[config.mk]
export PLATFORM = ihp-sg13g2
export DESIGN_NAME = bit_deserializer_flat
export DESIGN_NICKNAME = d
export VERILOG_FILES = /design/src/rtl/bit_deser_pkg.sv /design/src/rtl/bit_deserializer_if.sv /design/src/rtl/bit_deser_shift.sv /design/src/rtl/bit_deserializer.sv /design/src/flat_wrapper.sv
export SDC_FILE = /design/constraint.sdc
export NUM_CORES = 1
export LEC_CHECK = 0
export BUFFER_PORTS_ARGS = -buffer_cell sg13g2_buf_2
export CORE_AREA = 17 17 80 83
export DETAILED_ROUTE_END_ITERATION = 6
export DIE_AREA = 0 0 97 100
export GPL_TIMING_DRIVEN = 0
export PLACE_DENSITY = 0.78
export RECOVER_POWER = 100
export SLEW_MARGIN = 20
export SYNTH_ARGS = -nofsm -noshare
export SYNTH_HDL_FRONTEND = slang
export SYNTH_SLANG_ARGS = --single-unit
[constraint.sdc]
create_clock -name clk -period 0.95 [get_ports clk]
set_input_delay 0.0475 -clock clk [delete_from_list [all_inputs] [get_ports clk]]
set_output_delay 0.0475 -clock clk [all_outputs]
set_load 0.01 [all_outputs]
[src/rtl/bit_deser_pkg.sv]
// Shared types and sizing helpers for the bit deserializer.
// Optional feature macro: BIT_DESER_PARITY_EN (adds a trailing even-parity bit).
package bit_deser_pkg;

  typedef enum logic {OUT_EMPTY, OUT_FULL} out_state_e;

  localparam int DESER_WIDTH_DEFAULT = 8;
  localparam int DESER_WIDTH_MAX     = 32;

  function automatic int frame_len(input int w);
`ifdef BIT_DESER_PARITY_EN
    return w + 1;
`else
    return w;
`endif
  endfunction

  function automatic int cnt_w(input int w);
    return $clog2(frame_len(w) + 1);
  endfunction

endpackage

[src/rtl/bit_deserializer_if.sv]
// Word-side valid/ready handshake of the deserializer.
// master: word_out/word_valid out, word_ready in; slave is the consumer.
interface bit_deserializer_if #(
  parameter int WIDTH = 8
);
  logic [WIDTH-1:0] word_out;
  logic             word_valid;
  logic             word_ready;

  modport master (
    output word_out,
    output word_valid,
    input  word_ready
  );

  modport slave (
    input  word_out,
    input  word_valid,
    output word_ready
  );
endinterface

[src/rtl/bit_deser_shift.sv]
// Shift register, bit counter, sof realignment and completion pulse.
// Ports: bit stream in; next word, done pulse, bit_cnt (+parity_err) out.
module bit_deser_shift
  import bit_deser_pkg::*;
#(
  parameter int   WIDTH     = DESER_WIDTH_DEFAULT,
  parameter bit   MSB_FIRST = 1'b1,
  localparam int  CW        = cnt_w(WIDTH)
) (
  input  logic             clk,
  input  logic             reset,
  input  logic             bit_in,
  input  logic             bit_valid,
  input  logic             sof,
  output logic [WIDTH-1:0] word_nxt,
  output logic             done,
`ifdef BIT_DESER_PARITY_EN
  output logic             parity_err,
`endif
  output logic [CW-1:0]    cnt
);

  localparam int            FLEN = frame_len(WIDTH);
  localparam logic [CW-1:0] LAST = CW'(FLEN - 1);

  logic [WIDTH-1:0] sr;
  logic [WIDTH-1:0] base;
  logic [CW-1:0]    eff_cnt;
  logic [CW-1:0]    cnt_nxt;
  logic             sof_q;
  logic             last;
  logic             shift_en;
`ifdef BIT_DESER_PARITY_EN
  logic             par_ok;
`endif

  always_comb begin
    sof_q    = sof && bit_valid;
    // sof drops the partial frame: this bit restarts at position 0
    base     = sof_q ? '0 : sr;
    eff_cnt  = sof_q ? '0 : cnt;
    last     = bit_valid && (eff_cnt == LAST);
`ifdef BIT_DESER_PARITY_EN
    // the trailing parity bit is checked, never shifted in
    shift_en = bit_valid && !last;
    par_ok   = ~(^sr ^ bit_in);
    done     = last && par_ok;
`else
    shift_en = bit_valid;
    done     = last;
`endif
    word_nxt = base;
    if (shift_en) begin
      word_nxt = MSB_FIRST ? {base[WIDTH-2:0], bit_in}
                           : {bit_in, base[WIDTH-1:1]};
    end
    cnt_nxt = cnt;
    if (bit_valid) begin
      cnt_nxt = last ? '0 : eff_cnt + CW'(1);
    end
  end

  always_ff @(posedge clk or posedge reset) begin
    if (reset) begin
      sr  <= '0;
      cnt <= '0;
    end else begin
      sr  <= word_nxt;
      cnt <= cnt_nxt;
    end
  end

`ifdef BIT_DESER_PARITY_EN
  always_ff @(posedge clk or posedge reset) begin
    if (reset) parity_err <= 1'b0;
    else       parity_err <= last && !par_ok;
  end
`endif

endmodule

[src/rtl/bit_deserializer.sv]
// Serial-to-parallel deserializer with one-entry output holding register.
// Ports: clk/reset, bit_in/bit_valid/sof, out_if (word handshake),
// overflow/ovf_clr, bit_cnt; parity_err when BIT_DESER_PARITY_EN is defined.
module bit_deserializer
  import bit_deser_pkg::*;
#(
  parameter int  WIDTH     = DESER_WIDTH_DEFAULT,
  parameter bit  MSB_FIRST = 1'b1,
  localparam int CW        = cnt_w(WIDTH)
) (
  input  logic                clk,
  input  logic                reset,
  input  logic                bit_in,
  input  logic                bit_valid,
  input  logic                sof,
  bit_deserializer_if.master  out_if,
  output logic                overflow,
  input  logic                ovf_clr,
`ifdef BIT_DESER_PARITY_EN
  output logic                parity_err,
`endif
  output logic [CW-1:0]       bit_cnt
);

  out_state_e       state;
  out_state_e       state_nxt;
  logic [WIDTH-1:0] hold;
  logic [WIDTH-1:0] word_nxt;
  logic             done;
  logic             load;
  logic             drop;

  bit_deser_shift #(
    .WIDTH     (WIDTH),
    .MSB_FIRST (MSB_FIRST)
  ) u_shift (
    .clk        (clk),
    .reset      (reset),
    .bit_in     (bit_in),
    .bit_valid  (bit_valid),
    .sof        (sof),
    .word_nxt   (word_nxt),
    .done       (done),
`ifdef BIT_DESER_PARITY_EN
    .parity_err (parity_err),
`endif
    .cnt        (bit_cnt)
  );

  always_comb begin
    state_nxt = state;
    load      = 1'b0;
    drop      = 1'b0;
    unique case (state)
      OUT_EMPTY: begin
        if (done) begin
          state_nxt = OUT_FULL;
          load      = 1'b1;
        end
      end
      OUT_FULL: begin
        // a word arriving as the old one leaves replaces it, no bubble
        if (done && out_if.word_ready) begin
          load = 1'b1;
        end else if (done) begin
          drop = 1'b1;
        end else if (out_if.word_ready) begin
          state_nxt = OUT_EMPTY;
        end
      end
    endcase
  end

  always_ff @(posedge clk or posedge reset) begin
    if (reset) begin
      state    <= OUT_EMPTY;
      hold     <= '0;
      overflow <= 1'b0;
    end else begin
      state <= state_nxt;
      if (load) hold <= word_nxt;
      // set beats clear on the same edge
      if (drop)         overflow <= 1'b1;
      else if (ovf_clr) overflow <= 1'b0;
    end
  end

  assign out_if.word_out   = hold;
  assign out_if.word_valid = (state == OUT_FULL);

endmodule

[src/flat_wrapper.sv]
// flat-port wrapper written by rule: the top's interface ports become plain ports
module bit_deserializer_flat import bit_deser_pkg::*;
#(
  parameter int  WIDTH     = DESER_WIDTH_DEFAULT,
  parameter bit  MSB_FIRST = 1'b1,
  localparam int CW        = cnt_w(WIDTH)
)
  (clk, reset, bit_in, bit_valid, sof, overflow, ovf_clr, bit_cnt, out_if_word_out, out_if_word_valid, out_if_word_ready);
  bit_deserializer_if #(.WIDTH(WIDTH)) out_if_i ();
  input  logic clk;
  input  logic reset;
  input  logic bit_in;
  input  logic bit_valid;
  input  logic sof;
  output logic overflow;
  input  logic ovf_clr;
  output logic [CW-1:0] bit_cnt;
  output wire logic [$bits(out_if_i.word_out)-1:0] out_if_word_out;
  output wire logic [$bits(out_if_i.word_valid)-1:0] out_if_word_valid;
  input wire logic [$bits(out_if_i.word_ready)-1:0] out_if_word_ready;
  assign out_if_word_out = out_if_i.word_out;
  assign out_if_word_valid = out_if_i.word_valid;
  assign out_if_i.word_ready = out_if_word_ready;
  bit_deserializer #(.WIDTH(WIDTH), .MSB_FIRST(MSB_FIRST)) u_core (.clk(clk), .reset(reset), .bit_in(bit_in), .bit_valid(bit_valid), .sof(sof), .out_if(out_if_i), .overflow(overflow), .ovf_clr(ovf_clr), .bit_cnt(bit_cnt));
endmodule
# After elaboration in Yosys (flattened, before gate mapping)
# Index checks and enable logic that the tools add are counted.
[totals]
reg_bits = 22
in_bits = 7
output_inout_bits = 14
[classes]
n_addsub = 1
n_eq_ne = 1
muxes = 15
n_bitwise = 1
n_reduce_logical = 4
[ops]
columns = ["op", "n"]
rows = [
  ["two-way mux 8 bit", 2],
  ["two-way mux 1 bit", 9],
  ["two-way mux 4 bit", 2],
  ["adder 4 x 1 -> 4 bit (second input constant)", 1],
  ["== test 4 x 3 -> 1 bit (second input constant)", 1],
  ["one-hot mux 1 bit (2 select lines)", 2],
  ["logical AND 1 bit", 3],
  ["nonzero test 2 bit", 1],
  ["inverter 1 bit", 1],
]

# Depth between registers and ports, before layout
# Gate-level depths: netlist of the first run.
[logic_depth]
word_depth = 8
ltp_mapped = 4
depth_no_buf = 3

# Cells and area by module
# A second synthesis of the first run with hierarchy kept.
[unflattened]
cells_unflattened = 71
hier_area_um2 = 1583.7
[by_module_without_submodules]
columns = ["module", "instances", "cells_per_inst", "area_each_um2"]
rows = [
  ["bit_deser_shift", 1, 46, 887.0],
  ["bit_deserializer", 1, 25, 696.7],
]

# Worst setup path before layout of the first run
# Ideal clock, no wire load.
[synth_timing]
path_kind = "register to register"
from = "register u_core.u_shift.cnt[0]"
to = "register u_core.hold[0], in the netlist u_core.out_if.word_out[0]"
t_arrival_ps = 800
setup_slack_ps = 28
path_stages_with_launch = 5
path_buffers = 1
period_less_slack_ps = 922
cell_sequence = "dfrbpq_1 and3_1 and4_1 buf_8 mux2_1"
[synth_via]
elab_chain_len = 6
[synth_rtl]
columns = ["item", "line_no", "rtl"]
rows = [
  ["start, declared", "bit_deser_shift.sv:20", "output logic [CW-1:0] cnt"],
  ["start signal, assigned", "bit_deser_shift.sv:69", "cnt <= cnt_nxt;"],
  ["two-way mux 4 bit *", "bit_deser_shift.sv:41", "eff_cnt = sof_q ? '0 : cnt;"],
  ["== test 4 x 3 -> 1 bit *", "bit_deser_shift.sv:42", "last = bit_valid && (eff_cnt == LAST);"],
  ["logical AND 1 bit *", "bit_deser_shift.sv:42", ""],
  ["logical AND 1 bit", "bit_deserializer.sv:63", "if (done && out_if.word_ready) begin"],
  ["two-way mux 1 bit", "bit_deserializer.sv:63", ""],
  ["one-hot mux 1 bit (2 select lines) *", "bit_deserializer.sv:54", "unique case (state)"],
  ["end signal, assigned", "bit_deserializer.sv:81", "if (load) hold <= word_nxt;"],
  ["end, declared", "bit_deserializer.sv:27", "logic [WIDTH-1:0] hold;"],
]
# Every way passes the cells marked *; elsewhere a longest branch is shown, timed or not.
# A chain may end at the register's enable or synchronous reset.

# Worst setup path in the final report of the first run
[layout_timing]
from = "register u_core.u_shift.cnt[1]"
to = "register u_core.hold[3], in the netlist u_core.out_if.word_out[3]"
# Same word-level chain as after synthesis.

==> metrics.cfg, run 1 <==
[status]
status=finished, final reports clean

[flow_run]
max_cap_violations=0

[floorplanning]
initial_core_util=0.442
fp.dieH_um=100
num_io_pins=21
die_area_sq_mm=0.00970
rows=16
fp.dieW_um=97
nWellTaps=0
coreArea_sq_mm=0.00377

[critical_path]
path_class=reg -> reg
crit_start=u_core.u_shift.cnt[1]
cp_data_arrival_time_ns=0.97
cp.required_ns=1.04
path_max_fanout=8
reg2reg_slack_ns=0.07
r2r_start=u_core.u_shift.cnt[1]
endpoint_kind=register
cp-start-kind=register
r2r-end=u_core.out_if.word_out[3]
r2r_cells=4

[drt]
postRouteWirelength_um=2560
wire_per_inst_um=23.9
metal4_length_um=3
drc=0
metal3_length_um=1200
vias=610
firstDrtPassIters=4
drt-metal2-wl_um=1360
ant_nets=0
drt_iter0_drc=22
vias_per_cell=5.70

[cts]
clock-root-buffer=buf_2
cts_hold_buf=0
clk_path_buf_depth=2
clkSlewWorstSetupHoldPaths_ns=0.07
htreeDepth=2
clk_latency_ns=0.20
numCtsBuffers=5
cts_tree=built
cts_sinks=22

[synth]
synth_area_leader_cell=dfrbpq_1
ys_top_cells_by_area=dfrbpq_1 (65%), mux2_1 (12%), a21o_1 (6.1%), nor2b_1 (3.8%), nand2b_1 (1.6%)
ys_top_cells_by_count=dfrbpq_1 (22), mux2_1 (11), a21o_1 (8)
synth_top_cell_area_share=0.646
ys_types=18
yosys_warnings=1
synthCells=71
syn_avg_cell_area_sq_um=23.5
yosysMostFrequentCell=dfrbpq_1
ys_ff_latch=22
ys_seq_area_frac=0.646
syn_nets=78
synth_ff_type=dfrbpq_1
syn_area_sq_mm=0.00167

[cells_and_area]
areaGrowthSynthToFinish_pct=16.7
antenna_cells=0
design_area_sq_mm=0.00195
layoutNonFillerInstCount=107
drive_above_1_share=0.150
fin_util=0.516
nets=114

[placed_design]
gp_congestion=0.456
dpl.hpwl_um=1910
pre_cts_slack_ns=-0.00807
port_buffers=20
place_area_sq_mm=0.00189
post-place-cells=96

[global_route]
grt_usage=0.0420
grt_max_degree=9
first_global_vias=668
grt_pass1_wl_um=4200
antenna_found_initial=0
global_route.overflow_total=0

[pwr]
worst_ir_drop_vdd_mv=6.34
fin_total_pwr_mw=1.87
leakagePower_nw=121
power.density_mw_per_mm2=961

[worst_hold_path]
min_from=sof
min_path_cells=2
min_to=u_core.u_shift.cnt[2]
hp-class=in -> reg

[timing]
finalCritPeriodShare=0.927
finalSetupViolations=0
period_needed_ns=0.881
max_freq_mhz=1130
worstMarginPinSlew_ns=0.234
finalClockSkew_ns=0.00323
rsz0062_at_grt=false
maxSlewHeadroom=0.907
drv_slew=0
drv_fanout=0
setup_tns_ns=0
setup_ws_ns=0.0689
timing.hold.ws_ns=0.0271
hold_viol_final=0

[how the worst max path moves through the flow]
| stage | to | slack, ns | cells after the start |
|---|---|---|---|
| global route | u_core.out_if.word_out[3] | 0.003 | 4 |
| floorplan | u_core.out_if.word_out[0] | 0.03 | 4 |
| global placement | u_core.out_if.word_out[1] | -0.002 | 4 |
| CTS | u_core.out_if.word_out[3] | 0.02 | 4 |
| detailed placement | u_core.out_if.word_out[7] | -0.008 | 4 |
| finish | u_core.out_if.word_out[3] | 0.07 | 4 |
[layout make-up]
cell class,count,area [sq um]
sequential,22,1080
buffer,2,30.8
fill,226,1830
multi-input combinational,45,548
timing repair buffer,29,221
clock buffer,5,45.4
clock inverter,2,10.9
inverter,2,10.9
[cells by family (layout without fill, tap and decap cells)]
kind of cell	after synthesis	after routing	share of synthesized area
buffers and inverters	4	40	0.0261
AOI/OAI and AO/OA	13	13	0.0880
muxes	11	11	0.120
and+or+nand+nor	21	21	0.121
DFF	22	22	0.646
[cells in the final DEF, fill, tap and decap left out]
master and instances:
buf_1 24, nand2_1 2, nand2b_2 1, buf_2 11
buf_8 1, nand2b_1 3, inv_1 4, nor2_1 2
o21ai_1 3, a21oi_1 2, nor2b_2 1, a21o_1 8
nand3_1 2, mux2_1 11, dfrbpq_1 20, and3_1 1
nor2b_1 7, dfrbpq_2 2, and2_1 1, and4_1 1
[metal layers]
layer | global-route usage | part of all wire
Metal2 | 0.102 | 0.53
Metal3 | 0.0706 | 0.47
Metal4 | 0 | 0.0012
Metal5 | 0 | 0
[critical path, stage by stage (launching register included)]
cell and delay [ns]:
dfrbpq_2 0.21, and3_1 0.13, and4_1 0.18, buf_8 0.10, mux2_1 0.16
[where the power goes]
group,total (mW),internal (mW),switching (mW)
Combinational,0.187,0.0985,0.0882
Clock,0.308,0.112,0.196
Sequential,1.38,1.35,0.0299
[sequential cells by signal (all words and copies together), names as in the netlist]
signal / flops
u_core.u_shift.sr: 8
u_core.u_shift.cnt: 4
u_core.out_if.word_out: 8
u_core.out_if.word_valid: 1
u_core.overflow: 1
[timing repair]
item,CTS,global route
gates resized for setup,2,0
setup buffers,0,4
setup endpoints to repair,8,8
gates cloned,0,0
endpoints found under the hold margin,0,0
pin swaps,0,0
Power figures use the tool's default switching activity.
==> inputs of run 2 (changes only) <==
--- a/config.mk
+++ b/config.mk
@@ -6,11 +6,11 @@
 export NUM_CORES = 1
 export LEC_CHECK = 0
 export BUFFER_PORTS_ARGS = -buffer_cell sg13g2_buf_2
-export CORE_AREA = 17 17 80 83
+export CORE_AREA = 24 24 87 90
 export DETAILED_ROUTE_END_ITERATION = 6
-export DIE_AREA = 0 0 97 100
+export DIE_AREA = 0 0 111 114
 export GPL_TIMING_DRIVEN = 0
-export PLACE_DENSITY = 0.78
+export PLACE_DENSITY = 0.75
 export RECOVER_POWER = 100
 export SLEW_MARGIN = 20
 export SYNTH_ARGS = -nofsm -noshare
==> constraint.sdc (replaced) <==
create_clock -name clk -period 1 [get_ports clk]
set_input_delay 0.05 -clock clk [delete_from_list [all_inputs] [get_ports clk]]
set_output_delay 0.05 -clock clk [all_outputs]
set_load 0.01 [all_outputs]
==> run 2 against run 1 <==
Against the previous run:
- register-to-register slack barely moved
- total power fell by 5.6%
- clock skew rose by 0.0031 ns
- routed wire length rose by 4.5%
- first-iteration DRC count rose by 120%
- utilization fell by 1.1 points
- critical path type unchanged
- largest cell class unchanged
- largest power group unchanged
==> metrics.cfg, run 2 (same netlist as run 1, synthesis figures left out) <==
[critical_path]
r2r_start=u_core.u_shift.cnt[1]
cp_data_arrival_time_ns=1.01  ; +0.04 ns
r2r_cells=4  ; unchanged
cp.required_ns=1.08  ; +0.04 ns
endpoint_kind=register
cp_slowest_cell=dfrbpq_2
slowest_delay_ns=0.23  ; +0.02 ns
path_max_fanout=8  ; unchanged
crit_chain=and3_1 -> and4_1 -> buf_8 -> mux2_1
r2r-end=u_core.out_if.word_out[4]
cp-start-kind=register
reg2reg_slack_ns=0.07  ; about the same
path_class=reg -> reg

[cells_and_area]
design_area_sq_mm=0.00192  ; -1.4%
fin_util=0.505  ; -0.0111
mostFrequentLayoutCells=dfrbpq_1 (20), buf_1 (19), buf_2 (12), mux2_1 (11), a21o_1 (8)
fillers=230  ; +1.8%
layoutNonFillerInstCount=103  ; -3.7%
drive_above_1_share=0.165  ; +0.0155
final_common_cell=dfrbpq_1
antenna_cells=0  ; unchanged
nets=110  ; -3.5%
areaGrowthSynthToFinish_pct=15.1

[worst_hold_path]
hp-class=in -> reg
min_to=u_core.u_shift.cnt[1]
min_from=sof
min_path_cells=2  ; unchanged

[drt]
firstDrtPassIters=4  ; unchanged
vias=604  ; -0.98%
wire_per_inst_um=26.0  ; +8.5%
drt_iter0_drc=49  ; +120%
postRouteWirelength_um=2680  ; +4.5%
vias_per_cell=5.86  ; +2.9%
drc=0  ; unchanged
ant_nets=0  ; unchanged

[timing]
worstMarginPinSlew_ns=0.230  ; -0.00395 ns
period_needed_ns=0.930  ; +0.0489 ns
max_freq_mhz=1080  ; -5.3%
timing.hold.ws_ns=0.0270  ; -0.000108 ns
setup_tns_ns=0  ; unchanged
finalSetupViolations=0  ; unchanged
drv_slew=0  ; unchanged
setup_ws_ns=0.0700  ; +0.00108 ns
drv_fanout=0  ; unchanged
rsz0062_at_grt=false
finalClockSkew_ns=0.00631  ; +0.00308 ns
maxSlewHeadroom=0.908  ; +0.00157
finalCritPeriodShare=0.930  ; +0.00255
hold_viol_final=0  ; unchanged

[global_route]
global_route.overflow_total=0  ; unchanged
grt_pass1_wl_um=4410  ; +4.8%
antenna_found_initial=0  ; unchanged
grt_usage=0.0329  ; -0.00906
first_global_vias=673  ; +0.75%
grt_max_degree=9  ; unchanged

[cts]
htreeDepth=2  ; unchanged
numCtsBuffers=5  ; unchanged
cts_setup_buffers=0  ; unchanged
cts_hold_buf=0  ; unchanged
cts_tree=built
cts_sinks=22  ; unchanged
clk_latency_ns=0.19  ; about the same
clk_path_buf_depth=2  ; unchanged
clock-root-buffer=buf_2
clkSlewWorstSetupHoldPaths_ns=0.07  ; about the same

[pwr]
worst_ir_drop_vdd_mv=4.79  ; -24%
netSwitchingPower_uw=292  ; -7.1%
power.density_mw_per_mm2=920  ; -4.2%
sw_frac_of_total=0.165  ; -0.00266
power_frac_clock=0.162  ; -0.002
seqPwrFrac=0.744  ; +0.008
leakagePower_nw=124  ; +3.0%
fin_total_pwr_mw=1.77  ; -5.6%
p_comb_frac=0.093  ; -0.007
p_int_mw=1.48  ; -5.3%

[placed_design]
place_area_sq_mm=0.00189  ; unchanged
post-place-cells=96  ; unchanged
pre_cts_slack_ns=0.0516  ; +0.0597 ns
port_buffers=20  ; unchanged
gp_congestion=0.525  ; +15%
dpl.hpwl_um=2050  ; +7.5%

[floorplanning]
nWellTaps=0  ; unchanged
initial_core_util=0.439  ; -0.00338
die_area_sq_mm=0.0127  ; +30%
num_io_pins=21  ; unchanged
fp.dieW_um=111  ; +14%
rows=16  ; unchanged
coreArea_sq_mm=0.00380  ; +0.77%
fp.dieH_um=114  ; +14%

[flow_run]
max_cap_violations=0  ; unchanged

[status]
status=finished, final reports clean

run 2: cell types whose count changed in the layout (fill, tap and decap cells not counted), sizes merged:
cell  change
buf       -4
run 2: how the worst max path moves through the flow:
stage                          start                        end  depth (start not counted)
3_5_place_dp   u_core.u_shift.cnt[1]  u_core.out_if.word_out[2]                          4
4_1_cts        u_core.u_shift.cnt[1]  u_core.out_if.word_out[2]                          4
3_3_place_gp   u_core.u_shift.cnt[0]  u_core.out_if.word_out[2]                          4
6_report       u_core.u_shift.cnt[1]  u_core.out_if.word_out[4]                          4
5_1_grt        u_core.u_shift.cnt[0]  u_core.out_if.word_out[1]                          4
2_1_floorplan  u_core.u_shift.cnt[0]  u_core.out_if.word_out[0]                          4
run 2: cell type report:
cell class,instances,area (sq um),area share
clock inverter,2,10.9,0.00567
timing repair buffer,25,194,0.101
buffer,2,30.8,0.0161
sequential,22,1080,0.563
inverter,2,10.9,0.00567
multi-input combinational,45,548,0.285
clock buffer,5,45.4,0.0236
run 2: power by group through the flow:
| stage | clock (mW) | sequential [mW] | combinational [mW] |
|---|---|---|---|
| 6_report | 0.287 | 1.32 | 0.165 |
| 5_1_grt | 0.339 | 1.32 | 0.187 |
| 4_1_cts | 0.302 | 1.31 | 0.183 |
| 3_5_place_dp | 0 | 1.34 | 0.181 |
| 3_3_place_gp | 0 | 1.34 | 0.171 |
| 2_1_floorplan | 0 | 1.34 | 0.0886 |
run 2: what timing repair did:
item,in CTS,in global routing
setup endpoints to repair,0,8
hold endpoints to repair,0,0
gates resized for setup,0,2
run 2: layer usage:
metal	share of wire	vias to the layer above	wire length, um	GRT usage
Metal5	0	-	0	0
Metal4	0	0	0	0
Metal3	0.51	0	1380	0.0574
Metal2	0.49	276	1300	0.0767
Metal1	-	328	-	-
run 2: critical path: cells and delay by family (launching register included):
family / cells / cell delay, ns
multiplexers: 1 / 0.16
buffers and inverters: 1 / 0.10
AND/OR/NAND/NOR: 2 / 0.32
flip-flops: 1 / 0.23
==> inputs of run 3 (changes only) <==
--- a/config.mk
+++ b/config.mk
@@ -5,12 +5,12 @@
 export SDC_FILE = /design/constraint.sdc
 export NUM_CORES = 1
 export LEC_CHECK = 0
-export BUFFER_PORTS_ARGS = -buffer_cell sg13g2_buf_2
 export CORE_AREA = 24 24 87 90
 export DETAILED_ROUTE_END_ITERATION = 6
 export DIE_AREA = 0 0 111 114
+export DONT_BUFFER_PORTS = 1
 export GPL_TIMING_DRIVEN = 0
-export PLACE_DENSITY = 0.75
+export PLACE_DENSITY = 0.69
 export RECOVER_POWER = 100
 export SLEW_MARGIN = 20
 export SYNTH_ARGS = -nofsm -noshare
==> run 3 against run 2 <==
Against the previous run:
- hold slack improved by 0.0046 ns
- clock-buffer cell count unchanged
- global-route usage grew 0.13 points
- final area is 2.5% lower
- largest cell class unchanged
- sequential cell count unchanged
- cell count decreased by 13%
- utilization shrank 1.3 points
- worst setup slack lost 0.010 ns
- sequential share of layout area increased by 1.5 points
- combinational power decreased by 25%
- clock power about the same
==> metrics.cfg, run 3 (same netlist as run 1, synthesis figures left out) <==
[timing]
drv_slew=0  ; unchanged
timing.hold.ws_ns=0.0317  ; +0.00465 ns
period_needed_ns=0.940  ; +0.0102 ns
maxSlewHeadroom=0.904  ; -0.00398
worstMarginPinSlew_ns=0.240  ; +0.00997 ns
hold_viol_final=0  ; unchanged
finalCritPeriodShare=0.940  ; +0.0102
finalSetupViolations=0  ; unchanged
rsz0062_at_grt=true
finalClockSkew_ns=0.00684  ; +0.000527 ns
drv_fanout=0  ; unchanged
max_freq_mhz=1060  ; -1.1%

[floorplanning]
fp.dieW_um=111  ; unchanged
die_area_sq_mm=0.0127  ; unchanged
nWellTaps=0  ; unchanged
rows=16  ; unchanged
initial_core_util=0.439  ; unchanged
coreArea_sq_mm=0.00380  ; unchanged
num_io_pins=21  ; unchanged
fp.dieH_um=114  ; unchanged

[cells_and_area]
fin_util=0.492  ; -0.0129
nets=97  ; -12%
drive_above_1_share=0.133  ; -0.0317
mostFrequentLayoutCells=dfrbpq_1 (20), mux2_1 (11), a21o_1 (8), nor2b_1 (7), buf_2 (7)
areaGrowthSynthToFinish_pct=12.2
layoutNonFillerInstCount=90  ; -13%
final_common_cell=dfrbpq_1
antenna_cells=0  ; unchanged
design_area_sq_mm=0.00187  ; -2.5%

[flow_run]
max_cap_violations=0  ; unchanged

[drt]
wire_per_inst_um=30.8  ; +19%
vias_per_cell=6.47  ; +10%
drc=0  ; unchanged
drt_iter0_drc=43  ; -12%
postRouteWirelength_um=2770  ; +3.7%
ant_nets=0  ; unchanged
firstDrtPassIters=4  ; unchanged
vias=582  ; -3.6%

[placed_design]
port_buffers=0  ; -100%
place_area_sq_mm=0.00171  ; -9.6%
dpl.hpwl_um=1940  ; -5.4%
gp_congestion=0.513  ; -2.2%
post-place-cells=76  ; -21%

[pwr]
power_frac_clock=0.165  ; +0.003
p_comb_frac=0.071  ; -0.022
sw_frac_of_total=0.164  ; -0.000928
seqPwrFrac=0.765  ; +0.021
p_int_mw=1.47  ; -0.69%
power.density_mw_per_mm2=937  ; +1.8%
netSwitchingPower_uw=288  ; -1.4%
worst_ir_drop_vdd_mv=5.41  ; +13%
leakagePower_nw=132  ; +5.7%
fin_total_pwr_mw=1.75  ; -0.80%

[cts]
clkSlewWorstSetupHoldPaths_ns=0.06  ; about the same
clock-root-buffer=buf_2
clk_path_buf_depth=2  ; unchanged
cts_sinks=22  ; unchanged
numCtsBuffers=5  ; unchanged
clk_latency_ns=0.21  ; +0.02 ns
htreeDepth=2  ; unchanged
cts_tree=built

[global_route]
global_route.overflow_total=0  ; unchanged
grt_usage=0.0343  ; +0.00131
antenna_found_initial=0  ; unchanged
grt_max_degree=9  ; unchanged
first_global_vias=641  ; -4.8%
grt_pass1_wl_um=4420  ; +0.32%

[worst_hold_path]
hp-class=in -> reg
min_path_cells=2  ; unchanged

[status]
status=finished, final reports clean

[critical_path]
r2r-end=u_core.out_if.word_out[6]
reg2reg_slack_ns=0.06  ; about the same
path_max_fanout=8  ; unchanged
cp_data_arrival_time_ns=1.02  ; about the same
crit_start=bit_valid
path_class=in -> reg
endpoint_kind=register
r2r_start=u_core.u_shift.cnt[0]
cp-start-kind=input pin
cp.required_ns=1.08  ; about the same
cp-endpoint=u_core.u_shift.cnt[2]
r2r_cells=4  ; unchanged

-- run 3: cell count changes in the layout (fill, tap and decap cells not counted) --
cell,change
buf_1,-14
buf_2,-5
dlygate4sd3_1,+6
-- run 3: critical path, stage by stage --
cell           delay [ns]
dlygate4sd3_1        0.42
buf_2                0.12
buf_2                0.12
nand3_1              0.11
mux2_1               0.14
o21ai_1              0.07
-- run 3: repair_timing --
| action | in CTS | in global routing |
|---|---|---|
| setup endpoints to repair | 8 | 10 |
| setup buffers | 0 | 1 |
| pin swaps | 0 | 2 |
| hold endpoints to repair | 10 | 1 |
| gates resized for setup | 2 | 1 |
| hold buffers | 5 | 1 |
-- run 3: worst min path at each step --
stage,start,end,slack [ns]
floorplan,sof,u_core.u_shift.cnt[1],0.13
global placement,sof,u_core.u_shift.cnt[1],0.14
detailed placement,sof,u_core.u_shift.cnt[2],0.14
CTS,sof,u_core.out_if.word_valid,0.005
global route,sof,u_core.u_shift.cnt[0],0.03
finish,sof,u_core.u_shift.cnt[0],0.03
-- run 3: area by class of cell --
cell class | count | area (sq um)
buffer | 2 | 32.7
clock buffer | 5 | 45.4
multi-input combinational | 45 | 548
fill | 214 | 1930
clock inverter | 2 | 10.9
inverter | 2 | 10.9
sequential | 22 | 1080
timing repair buffer | 12 | 143
-- run 3: metrics by stage --
step	TNS (ns)	worst slack, ns
global route	-0.00680	-0.00680
global placement	0	0.0000446
finish	0	0.0598
floorplan	0	0.0781
detailed placement	-0.0393	-0.00747
CTS	0	0.0113
-- run 3: routing by layer --
metal   vias to the layer above  routed length, um  GRT usage
Metal5                        -                  0          0
Metal4                        0                 49          0
Metal3                        8               1360     0.0571
Metal2                      275               1370     0.0833
Metal1                      299                  -          -
-- run 3: power by group through the flow --
| stage | logic (mW) | registers, mW | clock network [mW] |
|---|---|---|---|
| 2_1_floorplan | 0.0886 | 1.34 | 0 |
| 3_3_place_gp | 0.0971 | 1.36 | 0 |
| 3_5_place_dp | 0.105 | 1.36 | 0 |
| 4_1_cts | 0.121 | 1.34 | 0.296 |
| 5_1_grt | 0.138 | 1.35 | 0.341 |
| 6_report | 0.124 | 1.34 | 0.289 |
